`src/rtl/vga_plot_sched.sv`:
```
// vga_plot_sched: pixel-write scheduler in front of vga_adapter.
// Two valid/ready pixel requesters share the adapter port with round-robin
// arbitration. A full-screen clear sequencer takes priority over both.
// Optional feature macro: VGA_PLOT_SCHED_DROP_CNT_EN adds drop_count, a
// saturating count of accepted out-of-range pixels.
module vga_plot_sched #(
  parameter int X_MAX   = 160,
  parameter int Y_MAX   = 120,
  parameter int X_W     = 8,
  parameter int Y_W     = 7,
  parameter int COLOR_W = 3
) (
  input  logic               clock,
  input  logic               resetn,
  input  logic               clear_req,
  input  logic [COLOR_W-1:0] clear_colour,
  output logic               clear_busy,
  input  logic               req0_valid,
  output logic               req0_ready,
  input  logic [X_W-1:0]     req0_x,
  input  logic [Y_W-1:0]     req0_y,
  input  logic [COLOR_W-1:0] req0_colour,
  input  logic               req1_valid,
  output logic               req1_ready,
  input  logic [X_W-1:0]     req1_x,
  input  logic [Y_W-1:0]     req1_y,
  input  logic [COLOR_W-1:0] req1_colour,
  output logic [X_W-1:0]     x,
  output logic [Y_W-1:0]     y,
  output logic [COLOR_W-1:0] colour,
  output logic               plot
`ifdef VGA_PLOT_SCHED_DROP_CNT_EN
  ,
  output logic [7:0]         drop_count
`endif
);

  localparam logic [X_W-1:0] X_LAST = X_W'(X_MAX - 1);
  localparam logic [Y_W-1:0] Y_LAST = Y_W'(Y_MAX - 1);

  typedef enum logic {
    ARB   = 1'b0,
    CLEAR = 1'b1
  } state_t;

  state_t               state_q, state_d;
  logic                 last_grant_q, last_grant_d;
  logic [X_W-1:0]       x_q, x_d;
  logic [Y_W-1:0]       y_q, y_d;
  logic [COLOR_W-1:0]   colour_q, colour_d;
  logic                 plot_q, plot_d;
  logic [X_W-1:0]       cx_q, cx_d;
  logic [Y_W-1:0]       cy_q, cy_d;
  logic [COLOR_W-1:0]   clr_col_q, clr_col_d;

  logic                 in_arb;
  logic                 grant1;
  logic                 accept;
  logic                 in_range;
  logic [X_W-1:0]       sel_x;
  logic [Y_W-1:0]       sel_y;
  logic [COLOR_W-1:0]   sel_colour;

  // Round-robin grant and handshake: requester 1 wins alone or on a tie after requester 0 was last served.
  always_comb begin
    in_arb     = (state_q == ARB);
    grant1     = req1_valid & (~req0_valid | ~last_grant_q);
    req1_ready = in_arb & ~clear_req & grant1;
    req0_ready = in_arb & ~clear_req & req0_valid & ~grant1;
    accept     = req0_ready | req1_ready;
    sel_x      = grant1 ? req1_x : req0_x;
    sel_y      = grant1 ? req1_y : req0_y;
    sel_colour = grant1 ? req1_colour : req0_colour;
    in_range   = (sel_x <= X_LAST) & (sel_y <= Y_LAST);
  end

  // Next-state logic: clear scan in CLEAR, arbitration and pixel capture in ARB.
  always_comb begin
    state_d      = state_q;
    last_grant_d = last_grant_q;
    x_d          = x_q;
    y_d          = y_q;
    colour_d     = colour_q;
    plot_d       = 1'b0;
    cx_d         = cx_q;
    cy_d         = cy_q;
    clr_col_d    = clr_col_q;
    case (state_q)
      ARB: begin
        if (clear_req) begin
          state_d   = CLEAR;
          clr_col_d = clear_colour;
          cx_d      = '0;
          cy_d      = '0;
        end else if (accept) begin
          last_grant_d = grant1;
          if (in_range) begin
            x_d      = sel_x;
            y_d      = sel_y;
            colour_d = sel_colour;
            plot_d   = 1'b1;
          end
        end
      end
      CLEAR: begin
        x_d      = cx_q;
        y_d      = cy_q;
        colour_d = clr_col_q;
        plot_d   = 1'b1;
        if (cx_q == X_LAST) begin
          cx_d = '0;
          if (cy_q == Y_LAST) begin
            cy_d    = '0;
            state_d = ARB;
          end else begin
            cy_d = cy_q + Y_W'(1);
          end
        end else begin
          cx_d = cx_q + X_W'(1);
        end
      end
      default: state_d = ARB;
    endcase
  end

  // State and registered adapter outputs; reset aborts any clear in progress.
  always_ff @(posedge clock or negedge resetn) begin
    if (!resetn) begin
      state_q      <= ARB;
      last_grant_q <= 1'b1;
      x_q          <= '0;
      y_q          <= '0;
      colour_q     <= '0;
      plot_q       <= 1'b0;
      cx_q         <= '0;
      cy_q         <= '0;
      clr_col_q    <= '0;
    end else begin
      state_q      <= state_d;
      last_grant_q <= last_grant_d;
      x_q          <= x_d;
      y_q          <= y_d;
      colour_q     <= colour_d;
      plot_q       <= plot_d;
      cx_q         <= cx_d;
      cy_q         <= cy_d;
      clr_col_q    <= clr_col_d;
    end
  end

  assign x          = x_q;
  assign y          = y_q;
  assign colour     = colour_q;
  assign plot       = plot_q;
  assign clear_busy = (state_q == CLEAR);

`ifdef VGA_PLOT_SCHED_DROP_CNT_EN
  logic [7:0] drop_q, drop_d;

  // Drop counter: zeroed when a clear starts, saturating count of accepted off-screen pixels.
  always_comb begin
    drop_d = drop_q;
    if (in_arb & clear_req) begin
      drop_d = '0;
    end else if (accept & ~in_range & (drop_q != 8'hFF)) begin
      drop_d = drop_q + 8'd1;
    end
  end

  // Drop counter register.
  always_ff @(posedge clock or negedge resetn) begin
    if (!resetn) begin
      drop_q <= '0;
    end else begin
      drop_q <= drop_d;
    end
  end

  assign drop_count = drop_q;
`endif

endmodule
```
`config.mk`:
```
export PLATFORM = ihp-sg13g2
export DESIGN_NAME = vga_plot_sched
export DESIGN_NICKNAME = d
export VERILOG_FILES = /design/src/rtl/vga_plot_sched.sv
export SDC_FILE = /design/constraint.sdc
export NUM_CORES = 1
export LEC_CHECK = 0
export BUFFER_PORTS_ARGS = -buffer_cell sg13g2_buf_2
export CAP_MARGIN = 0
export CORE_MARGIN = 20
export CORE_UTILIZATION = 30
export DETAILED_ROUTE_END_ITERATION = 12
export SLEW_MARGIN = 20
export SYNTH_ARGS = -nofsm -noshare
export SYNTH_HDL_FRONTEND = slang
export SYNTH_SLANG_ARGS = --single-unit
```
`constraint.sdc`:
```
create_clock -name clock -period 3.2 [get_ports clock]
set_clock_uncertainty 0.15 [all_clocks]
set_input_delay 0 -clock clock [delete_from_list [all_inputs] [get_ports clock]]
set_output_delay 0 -clock clock [all_outputs]
set_load 0.03 [all_outputs]
```
==> impl_metrics.env, run 1 <==
export IMPL_pwr_share_clk=0.217
export IMPL_grt_setup_unrepaired="no"
export IMPL_hold_viol=1
export IMPL_dr_first_iter_drc_count=111
export IMPL_reg2reg_slack_ns=1.31
export IMPL_num_rows=30
export IMPL_path_buf_inv=4
export IMPL_rr_startpoint="last_grant_q$_DFFE_PN1P_"
export IMPL_worstSetupEndpointType="flip-flop"
export IMPL_hold_depth=5
export IMPL_sequentialPowerShare=0.655
export IMPL_synth_seq_cells=39
export IMPL_num_fill_cells=852
export IMPL_drive_gt1_frac=0.189
export IMPL_cts_root_buffer="buf_4"
export IMPL_cp_data_arrival_time_ns=1.86
export IMPL_fp_coreArea_um2=13500
export IMPL_design_area_um2=5700
export IMPL_clockBufferDepth=2
export IMPL_finalSetupViolations=0
export IMPL_grt_pass1_vias=2616
export IMPL_numCtsBuffers=9
export IMPL_power_density_nw_per_um2=170
export IMPL_path_cells="dlygate4sd3_1 -> buf_2 -> nor2b_1 -> o21ai_1 -> o21ai_1 -> dlygate4sd3_1 -> a221oi_1 -> dlygate4sd3_1"
export IMPL_drv_fanout=0
export IMPL_grt_ovfl_total=0
export IMPL_synth_ff_type="dfrbpq_1"
export IMPL_portBuffers=65
export IMPL_avgRoutedWirePerCell_um=26.1
export IMPL_min_delay_path_class="in -> reg"
export IMPL_firstDrtPassIters=4
export IMPL_n_tap_cell=0
export IMPL_p_switching_uw=165
export IMPL_netlist_area_um2=4270
export IMPL_yosysSeqAreaShare=0.447
export IMPL_cellLeakagePower_uw=0.521
export IMPL_fin_nets=453
export IMPL_synthCells=281
export IMPL_cp_top_family="buffers and inverters"
export IMPL_start_kind="input pin"
export IMPL_hold_ws_ns=-0.00260
export IMPL_maxClockFrequency_mhz=527
export IMPL_relSlewSlack=0.844
export IMPL_n_antenna_cell=0
export IMPL_outcome="finished with violations"
export IMPL_cts_tree="done"
export IMPL_violations="negative hold slack"
export IMPL_rr_endpoint="y[4]$_DFFE_PN0P_"
export IMPL_start_util=0.316
export IMPL_p_sw_frac=0.170
export IMPL_ys_types=33
export IMPL_grt_start_max_net_pins=9
export IMPL_dp_hpwl_um=8140
export IMPL_wirelength_um=10600
export IMPL_yosysWarningCount=1
export IMPL_die_area_um2=25400
export IMPL_grt_pass1_wl_um=17100
export IMPL_top_level_ports=66
export IMPL_avgSynthCellArea_um2=15.2
export IMPL_grt_usage=0.0576
export IMPL_maxSlewViolCount=0
export IMPL_grt_antenna_before_repair=0
export IMPL_via_count=2478
export IMPL_slowest_stage="dlygate4sd3_1"
export IMPL_syn_nets=325
export IMPL_h_tree_depth=3
export IMPL_avgViaCountPerCell=6.07
export IMPL_ant_nets=0
export IMPL_routabilityCongestion=0.545
export IMPL_whs_endpoint="x[6]$_DFFE_PN0P_"
export IMPL_fin_crit_ns=1.90
export IMPL_finalCritPeriodShare=0.593
export IMPL_comb_power_share=0.128
export IMPL_critical_path_class="in -> reg"
export IMPL_die_y_um=159
export IMPL_worstPathMaxFanout=5
export IMPL_syn2layout_area_growth_pct=33.4
export IMPL_post_cts_setup_buffers=0
export IMPL_min_from="req1_x[6]"
export IMPL_cts_hold_buffers=46
export IMPL_post_cts_resized=0
export IMPL_p_int_uw=803
export IMPL_r2r_cells=7
export IMPL_max_cap_violations=0
export IMPL_max_slew_worst_pin_slew_ns=0.392
export IMPL_cts_sinks=39
export IMPL_setup_tns_final_ns=0
export IMPL_place_area_um2=4810
export IMPL_cpMostUsedCell="dlygate4sd3_1"
export IMPL_route_detailed_drc=0
export IMPL_die_width_um=159
export IMPL_crit_required_ns=3.16
export IMPL_ir_worst_vdd_v=0.00221
export IMPL_worst_path_largest_cell_delay_ns=0.41
export IMPL_cts_clk_slew_worst_paths_ns=0.04
export IMPL_clk_latency_ns=0.23
synthesized netlist by cell type, drive strengths merged, types with 3 or more instances:
| cell | n | share of area |
|---|---|---|
| a21o | 3 | 0.0089 |
| a21oi | 6 | 0.014 |
| a221oi | 21 | 0.071 |
| and4 | 4 | 0.014 |
| buf | 22 | 0.059 |
| dfrbpq | 39 | 0.45 |
| inv | 26 | 0.033 |
| mux2 | 4 | 0.017 |
| nand2 | 9 | 0.015 |
| nand3 | 21 | 0.045 |
| nand4 | 28 | 0.071 |
| nor2 | 41 | 0.071 |
| nor2b | 7 | 0.016 |
| o21ai | 32 | 0.068 |
| xnor2 | 3 | 0.010 |
worst max-delay path by stage:
stage | depth (start not counted) | slack [ns] | from | endpoint
floorplan | 5 | 1.90 | clear_busy$_DFF_PN0_ | cy_q[6]$_DFFE_PN0P_
global placement | 6 | 1.78 | last_grant_q$_DFFE_PN1P_ | colour[0]$_DFFE_PN0P_
detailed placement | 6 | 1.73 | last_grant_q$_DFFE_PN1P_ | x[6]$_DFFE_PN0P_
CTS | 7 | 1.37 | last_grant_q$_DFFE_PN1P_ | y[5]$_DFFE_PN0P_
global route | 7 | 1.19 | last_grant_q$_DFFE_PN1P_ | y[6]$_DFFE_PN0P_
finish | 8 | 1.30 | req0_valid | y[6]$_DFFE_PN0P_
sequential cells by signal (all words and copies together) (netlist names):
| signal | count |
|---|---|
| y | 7 |
| cx_q | 8 |
| cy_q | 7 |
| x | 8 |
| colour | 3 |
| last_grant_q | 1 |
| clear_busy | 1 |
| clr_col_q | 3 |
| plot | 1 |
tightest hold or removal path, cell delays in order:
cell and delay, ns:
buf_2 0.06, inv_1 0.03, nand4_1 0.04, o21ai_1 0.07, a221oi_1 0.11
area by class of cell:
type	instances	area, um^2	area share
Timing Repair Buffer	139	1540	0.271
Clock inverter	1	5.44	0.000955
Clock buffer	9	131	0.0229
Sequential cell	39	1910	0.335
Inverter	26	142	0.0248
Multi-Input combinational cell	194	1970	0.345
power groups by stage:
| stage | Combinational [uW] | Sequential (uW) | Clock (uW) |
|---|---|---|---|
| finish | 124 | 634 | 210 |
| global route | 136 | 634 | 229 |
| CTS | 123 | 634 | 214 |
| detailed placement | 81.2 | 640 | 0 |
| global placement | 80.6 | 639 | 0 |
| floorplan | 36.7 | 643 | 0 |
cell usage in the layout, fill, tap and decap left out, types with 4 or more instances in the layout:
master / Yosys / layout
a21oi_1: 5 / 5
a221oi_1: 21 / 21
and4_1: 4 / 4
buf_1: 11 / 28
buf_2: 5 / 65
buf_4: 4 / 9
dfrbpq_1: 39 / 39
dlygate4sd3_1: 0 / 46
inv_1: 26 / 27
mux2_1: 4 / 4
nand2_1: 9 / 9
nand3_1: 21 / 21
nand4_1: 28 / 28
nor2_1: 40 / 40
nor2b_1: 6 / 6
o21ai_1: 32 / 32
per-stage QoR:
stage	util	cells	setup WS, ns	total power, uW
after floorplan	-	281	1.90	680
after global placement	0.356	352	1.78	720
after detailed placement	0.356	352	1.73	721
after CTS	0.422	408	1.37	971
after global routing	0.422	408	1.19	999
final	0.422	408	1.30	968
routing by layer:
layer | wire (um) | GRT usage | vias to the layer above
Metal1 | - | - | 1299
Metal2 | 6080 | 0.150 | 1157
Metal3 | 4450 | 0.0878 | 22
Metal4 | 115 | 0 | 0
Metal5 | 0 | 0 | -
kinds of logic (layout without fill, tap and decap cells):
family                 Yosys count  after routing  synth area share
AO/OA/AOI/OAI                   63             63             0.165
AND/OR/NAND/NOR                122            122             0.262
flip-flops                      39             39             0.447
buffers and inverters           48            175            0.0922
XOR/XNOR                         5              5            0.0170
multiplexers                     4              4            0.0170
No activity file was read; power rests on OpenSTA's default activity.
==> run 2, diff against run 1 <==
--- a/config.mk
+++ b/config.mk
@@ -5,6 +5,7 @@
 export SDC_FILE = /design/constraint.sdc
 export NUM_CORES = 1
 export LEC_CHECK = 0
+export ABC_AREA = 1
 export BUFFER_PORTS_ARGS = -buffer_cell sg13g2_buf_2
 export CAP_MARGIN = 0
 export CORE_MARGIN = 20
==> constraint.sdc (replaced) <==
create_clock -name clock -period 1.7 [get_ports clock]
set_clock_uncertainty 0.15 [all_clocks]
set_input_delay 0 -clock clock [delete_from_list [all_inputs] [get_ports clock]]
set_output_delay 0 -clock clock [all_outputs]
set_load 0.03 [all_outputs]
==> impl_metrics.env, run 2 <==
export IMPL_yosysMostFrequentCell="nand2_1"
export IMPL_cts_root_buffer="buf_4"
export IMPL_ys_types=22
export IMPL_cts_sinks=39
export IMPL_die_y_um=156
export IMPL_die_width_um=156
export IMPL_slowest_stage="dlygate4sd3_1"
export IMPL_num_fill_cells=846
export IMPL_final_common_cell="buf_2"
export IMPL_cellLeakagePower_uw=0.516
export IMPL_hold_viol=0
export IMPL_path_buf_inv=5
export IMPL_synthCells=295
export IMPL_path_cells="dlygate4sd3_1 -> buf_2 -> a21oi_1 -> buf_2 -> buf_1 -> o21ai_1 -> o21ai_1 -> dlygate4sd3_1 -> nand2_2 -> nand2_1"
export IMPL_synth_xor_area_frac=0.00357
export IMPL_start_kind="input pin"
export IMPL_avgViaCountPerCell=5.35
export IMPL_critical_path_class="in -> reg"
export IMPL_fp_coreArea_um2=13200
export IMPL_route_detailed_drc=0
export IMPL_cts_tree="done"
export IMPL_die_area_um2=24500
export IMPL_setup_tns_final_ns=0
export IMPL_avgRoutedWirePerCell_um=22.7
export IMPL_grt_usage=0.0535
export IMPL_synth_compound_area_frac=0.109
export IMPL_grt_pass1_wl_um=14400
export IMPL_synth_simple_area_share=0.335
export IMPL_synth_area_leaders="dfrbpq_1 47%, nand2_1 12%, nand3_1 7.4%, o21ai_1 6.0%, nand2b_1 4.7%"
export IMPL_worstSetupEndpointType="flip-flop"
export IMPL_pre_cts_ws_ns=0.0683
export IMPL_min_from="req0_x[6]"
export IMPL_portBuffers=65
export IMPL_h_tree_depth=3
export IMPL_n_tap_cell=0
export IMPL_synth_mux_area_frac=0.00446
export IMPL_max_slew_worst_pin_slew_ns=0.224
export IMPL_start_util=0.309
export IMPL_grt_setup_unrepaired="no"
export IMPL_yosysSeqAreaShare=0.470
export IMPL_max_cap_violations=0
export IMPL_ant_nets=0
export IMPL_syn_nets=339
export IMPL_relSlewSlack=0.911
export IMPL_wirelength_um=9420
export IMPL_fin_crit_ns=1.59
export IMPL_setup_worst_path_start="req0_valid"
export IMPL_rr_startpoint="last_grant_q$_DFFE_PN1P_"
export IMPL_finalSetupViolations=0
export IMPL_maxSlewViolCount=0
export IMPL_dr_first_iter_drc_count=90
export IMPL_outcome="completed"
export IMPL_synth_comb_area_leader="simple AND/OR/NAND/NOR gates"
export IMPL_yosysTopAreaCell="dfrbpq_1"
export IMPL_mostFrequentLayoutCells="72 x buf_2, 66 x nand2_1, 39 x dfrbpq_1"
export IMPL_num_rows=30
export IMPL_n_antenna_cell=0
export IMPL_cts_clk_slew_worst_paths_ns=0.04
export IMPL_numCtsBuffers=9
export IMPL_min_delay_path_class="in -> reg"
export IMPL_yosysWarningCount=1
export IMPL_cp_top_family="buffers and inverters"
export IMPL_syn2layout_area_growth_pct=31.7
export IMPL_dp_hpwl_um=7580
export IMPL_routabilityCongestion=0.470
export IMPL_synth_ff_type="dfrbpq_1"
export IMPL_finalCritPeriodShare=0.935
export IMPL_cp_data_arrival_time_ns=1.55
export IMPL_via_count=2221
export IMPL_crit_required_ns=1.66
export IMPL_firstDrtPassIters=4
export IMPL_synth_top_cell_area_share=0.470
export IMPL_top_level_ports=66
export IMPL_netlist_area_um2=4070
export IMPL_maxClockFrequency_mhz=629
export IMPL_avgSynthCellArea_um2=13.8
export IMPL_synth_seq_cells=39
export IMPL_drv_fanout=0
export IMPL_grt_ovfl_total=0
export IMPL_clockBufferDepth=2
export IMPL_clk_latency_ns=0.23
export IMPL_setup_slack_ns=0.110
export IMPL_synth_common_cells="67 x nand2_1, 39 x dfrbpq_1, 33 x nand3_1"
export IMPL_worstPathMaxFanout=7
export IMPL_ir_worst_vdd_v=0.00745
export IMPL_grt_start_max_net_pins=9
export IMPL_grt_pass1_vias=2220
export IMPL_power_density_nw_per_um2=465
export IMPL_drive_gt1_frac=0.243
export IMPL_fin_nets=460
export IMPL_grt_antenna_before_repair=0
export IMPL_worst_path_largest_cell_delay_ns=0.42
## run 2: cell types whose count changed after synthesis, sizes merged, moves of 4 or more
cell	delta
a21oi	+7
a221oi	-20
a22oi	+5
and4	-4
buf	-8
nand2	+73
nand2b	+19
nand3	+12
nand4	-28
nor2	-19
nor2b	-6
o21ai	-5
## run 2: report_power, final
part	switching, uW	internal [uW]	total, uW
combinational	305	243	548
sequential	77.2	1470	1540
clock	205	196	401
total	587	1900	2490
## run 2: worst paths after layout
path / to / slack (ns) / cells after the start
setup / recovery: y[1]$_DFFE_PN0P_ / 0.11 / 10
hold / removal: x[6]$_DFFE_PN0P_ / 0.01 / 6
setup reg to reg: y[1]$_DFFE_PN0P_ / 0.12 / 9
hold reg to reg: x[3]$_DFFE_PN0P_ / 0.15 / 2
max in group asynchronous: x[3]$_DFFE_PN0P_ / 0.73 / 4
min in group asynchronous: cy_q[4]$_DFFE_PN0P_ / 0.20 / 2
## run 2: logic make-up (layout without fill, tap and decap cells)
group	count (synthesis)	in the layout
and+or+nand+nor	164	164
DFF	39	39
AOI/OAI and AO/OA	47	47
muxes	1	1
xor gates and xnor gates	1	1
buffers and inverters	43	163
## run 2: timing repair
item | CTS | global route
gates resized for setup | 0 | 6
hold endpoints to repair | 23 | 0
endpoints found under the setup margin | 0 | 13
hold buffers | 29 | 0
setup buffers | 0 | 1
## run 2: area by class of cell
class	instances	area (um^2)	share of cell area
Multi-Input combinational cell	213	1840	0.344
Inverter	29	165	0.0308
Sequential cell	39	1910	0.357
Clock inverter	1	5.44	0.00102
Clock buffer	9	131	0.0244
Timing Repair Buffer	124	1300	0.243
## run 2: per-layer routing
layer | part of all wire | vias to the layer above | GRT usage | wire length, um
Metal1 | - | 1226 | - | -
Metal2 | 0.61 | 941 | 0.156 | 5770
Metal3 | 0.35 | 54 | 0.0685 | 3280
Metal4 | 0.040 | 0 | 0 | 377
Metal5 | 0 | - | 0 | 0
## run 2: worst register-to-register path: stages (launching register included)
cell           delay, ns
dfrbpq_1            0.20
inv_4               0.03
a21oi_1             0.09
buf_2               0.16
buf_1               0.14
o21ai_1             0.08
o21ai_1             0.11
dlygate4sd3_1       0.42
nand2_2             0.05
nand2_1             0.03
## run 2: stage by stage
| stage | utilization | instances | power (uW) | hold slack, ns | instance area, um^2 |
|---|---|---|---|---|---|
| 2_1_floorplan | - | 295 | 1860 | -0.0530 | 4070 |
| 3_3_place_gp | 0.359 | 375 | 2050 | 0.0195 | 4730 |
| 3_5_place_dp | 0.359 | 375 | 2060 | 0.0218 | 4730 |
| 4_1_cts | 0.405 | 414 | 2510 | 0.00201 | 5340 |
| 5_1_grt | 0.407 | 415 | 2610 | 0.0218 | 5360 |
| 6_report | 0.407 | 415 | 2490 | 0.0101 | 5360 |
==> run 3, diff against run 2 <==
--- a/config.mk
+++ b/config.mk
@@ -6,11 +6,12 @@
 export NUM_CORES = 1
 export LEC_CHECK = 0
 export ABC_AREA = 1
-export BUFFER_PORTS_ARGS = -buffer_cell sg13g2_buf_2
 export CAP_MARGIN = 0
 export CORE_MARGIN = 20
-export CORE_UTILIZATION = 30
+export CORE_UTILIZATION = 50
 export DETAILED_ROUTE_END_ITERATION = 12
+export DONT_BUFFER_PORTS = 1
+export PLACE_DENSITY = 0.7
 export SLEW_MARGIN = 20
 export SYNTH_ARGS = -nofsm -noshare
 export SYNTH_HDL_FRONTEND = slang
==> impl_metrics.env, run 3 (synthesis results as in run 2) <==
export IMPL_hold_ws_ns=0.108
export IMPL_avgRoutedWirePerCell_um=25.1
export IMPL_max_slew_worst_pin_slew_ns=0.294
export IMPL_crit_required_ns=1.66
export IMPL_mostFrequentLayoutCells="67 x nand2_1, 44 x dlygate4sd3_1, 39 x dfrbpq_1"
export IMPL_grt_ovfl_total=0
export IMPL_worst_path_largest_cell_delay_ns=0.41
export IMPL_ir_worst_vdd_v=0.00488
export IMPL_finalPower_uw=2420
export IMPL_clk_latency_ns=0.22
export IMPL_slowest_stage="dlygate4sd3_1"
export IMPL_fin_util=0.646
export IMPL_critical_path_class="reg -> reg"
export IMPL_die_y_um=130
export IMPL_cts_root_buffer="buf_4"
export IMPL_start_kind="flip-flop"
export IMPL_start_util=0.521
export IMPL_dp_hpwl_um=6420
export IMPL_reg2reg_slack_ns=0.11
export IMPL_relSlewSlack=0.883
export IMPL_cellLeakagePower_uw=0.208
export IMPL_syn2layout_area_growth_pct=24.0
export IMPL_grt_usage=0.0744
export IMPL_via_count=2115
export IMPL_fin_nets=413
export IMPL_cts_clk_slew_worst_paths_ns=0.05
export IMPL_drive_gt1_frac=0.106
export IMPL_path_buf_inv=2
export IMPL_avgViaCountPerCell=5.75
export IMPL_fp_coreArea_um2=7800
export IMPL_n_antenna_cell=0
export IMPL_rr_startpoint="clear_busy$_DFF_PN0_"
export IMPL_cp_top_family="buffers and inverters"
export IMPL_path_cells="nor2_1 -> nand2_1 -> dlygate4sd3_1 -> a21oi_1 -> dlygate4sd3_1"
export IMPL_ant_nets=0
export IMPL_die_width_um=130
export IMPL_clockBufferDepth=2
export IMPL_min_delay_path_class="in -> reg"
export IMPL_firstDrtPassIters=4
export IMPL_grt_antenna_before_repair=0
export IMPL_route_detailed_drc=0
export IMPL_top_level_ports=66
export IMPL_num_rows=23
export IMPL_final_cell_count_no_fill=368
export IMPL_power_density_nw_per_um2=481
export IMPL_grt_start_max_net_pins=40
export IMPL_min_from="clear_colour[0]"
export IMPL_finalCritPeriodShare=0.933
export IMPL_cts_tree="done"
export IMPL_portBuffers=0
export IMPL_worstPathMaxFanout=5
export IMPL_final_common_cell="nand2_1"
export IMPL_die_area_um2=17000
export IMPL_whs_endpoint="clr_col_q[0]$_DFFE_PN0P_"
export IMPL_rr_endpoint="last_grant_q$_DFFE_PN1P_"
export IMPL_fin_crit_ns=1.59
export IMPL_cp_data_arrival_time_ns=1.54
export IMPL_finalSetupViolations=0
export IMPL_maxClockFrequency_mhz=631
export IMPL_n_tap_cell=0
export IMPL_worstSetupEndpointType="flip-flop"
export IMPL_hold_depth=3
export IMPL_grt_setup_unrepaired="no"
export IMPL_setup_tns_final_ns=0
export IMPL_dp_cells=307
export IMPL_drv_fanout=0
export IMPL_grt_pass1_wl_um=14200
export IMPL_max_cap_violations=0
export IMPL_r2r_cells=5
export IMPL_hold_viol=0
export IMPL_grt_pass1_vias=2137
export IMPL_h_tree_depth=3
export IMPL_routabilityCongestion=0.515
export IMPL_dr_first_iter_drc_count=108
export IMPL_cts_sinks=39
export IMPL_outcome="completed"
export IMPL_maxSlewViolCount=0
export IMPL_cpMostUsedCell="dlygate4sd3_1"
export IMPL_wirelength_um=9250
export IMPL_num_fill_cells=396
export IMPL_numCtsBuffers=9
-- run 3: layout make-up --
type	instances	area [um^2]	share of cell area
sequential	39	1910	0.379
multi-input combinational	213	1840	0.365
timing repair buffer	77	989	0.196
inverter	29	167	0.0331
clock buffer	9	131	0.0259
clock inverter	1	5.44	0.00108
-- run 3: worst reg2reg max path, stage delays in order (launching register included) --
cell and delay [ns]:
dfrbpq_1 0.21, nor2_1 0.13, nand2_1 0.11, dlygate4sd3_1 0.41, a21oi_1 0.08, dlygate4sd3_1 0.38
-- run 3: per-stage QoR --
step | instance area (um^2) | setup WS (ns)
2_1_floorplan | 4070 | 0.360
3_3_place_gp | 4120 | 0.190
3_5_place_dp | 4120 | 0.128
4_1_cts | 4970 | 0.0543
5_1_grt | 5040 | 0.0135
6_report | 5040 | 0.114
-- run 3: power by group --
group	internal [uW]	total (uW)	switching, uW
Sequential	1470	1650	186
Clock	196	406	210
Combinational	193	365	171
-- run 3: worst max-delay path by stage --
stage                             start                        to  slack, ns  cells after the start
6_report           clear_busy$_DFF_PN0_  last_grant_q$_DFFE_PN1P_       0.11                      5
5_1_grt        last_grant_q$_DFFE_PN1P_          y[3]$_DFFE_PN0P_       0.01                     13
4_1_cts        last_grant_q$_DFFE_PN1P_          y[0]$_DFFE_PN0P_       0.05                     11
3_5_place_dp   last_grant_q$_DFFE_PN1P_          y[3]$_DFFE_PN0P_       0.13                     13
3_3_place_gp        cx_q[0]$_DFFE_PN0P_       cy_q[4]$_DFFE_PN0P_       0.19                     11
2_1_floorplan  last_grant_q$_DFFE_PN1P_          x[6]$_DFFE_PN0P_       0.36                     14
-- run 3: per-layer routing --
layer / GRT usage / routed length (um) / vias to the layer above
Metal1: - / - / 1131
Metal2: 0.215 / 5530 / 943
Metal3: 0.0983 / 3590 / 41
Metal4: 0 / 129 / 0
Metal5: 0 / 0 / -
-- run 3: repair_timing --
item                                   4_1_cts  5_1_grt
gates resized for setup                      0       10
endpoints found under the hold margin       64        0
setup buffers                                0        1
setup endpoints to repair                    0       18
hold buffers                                44        0
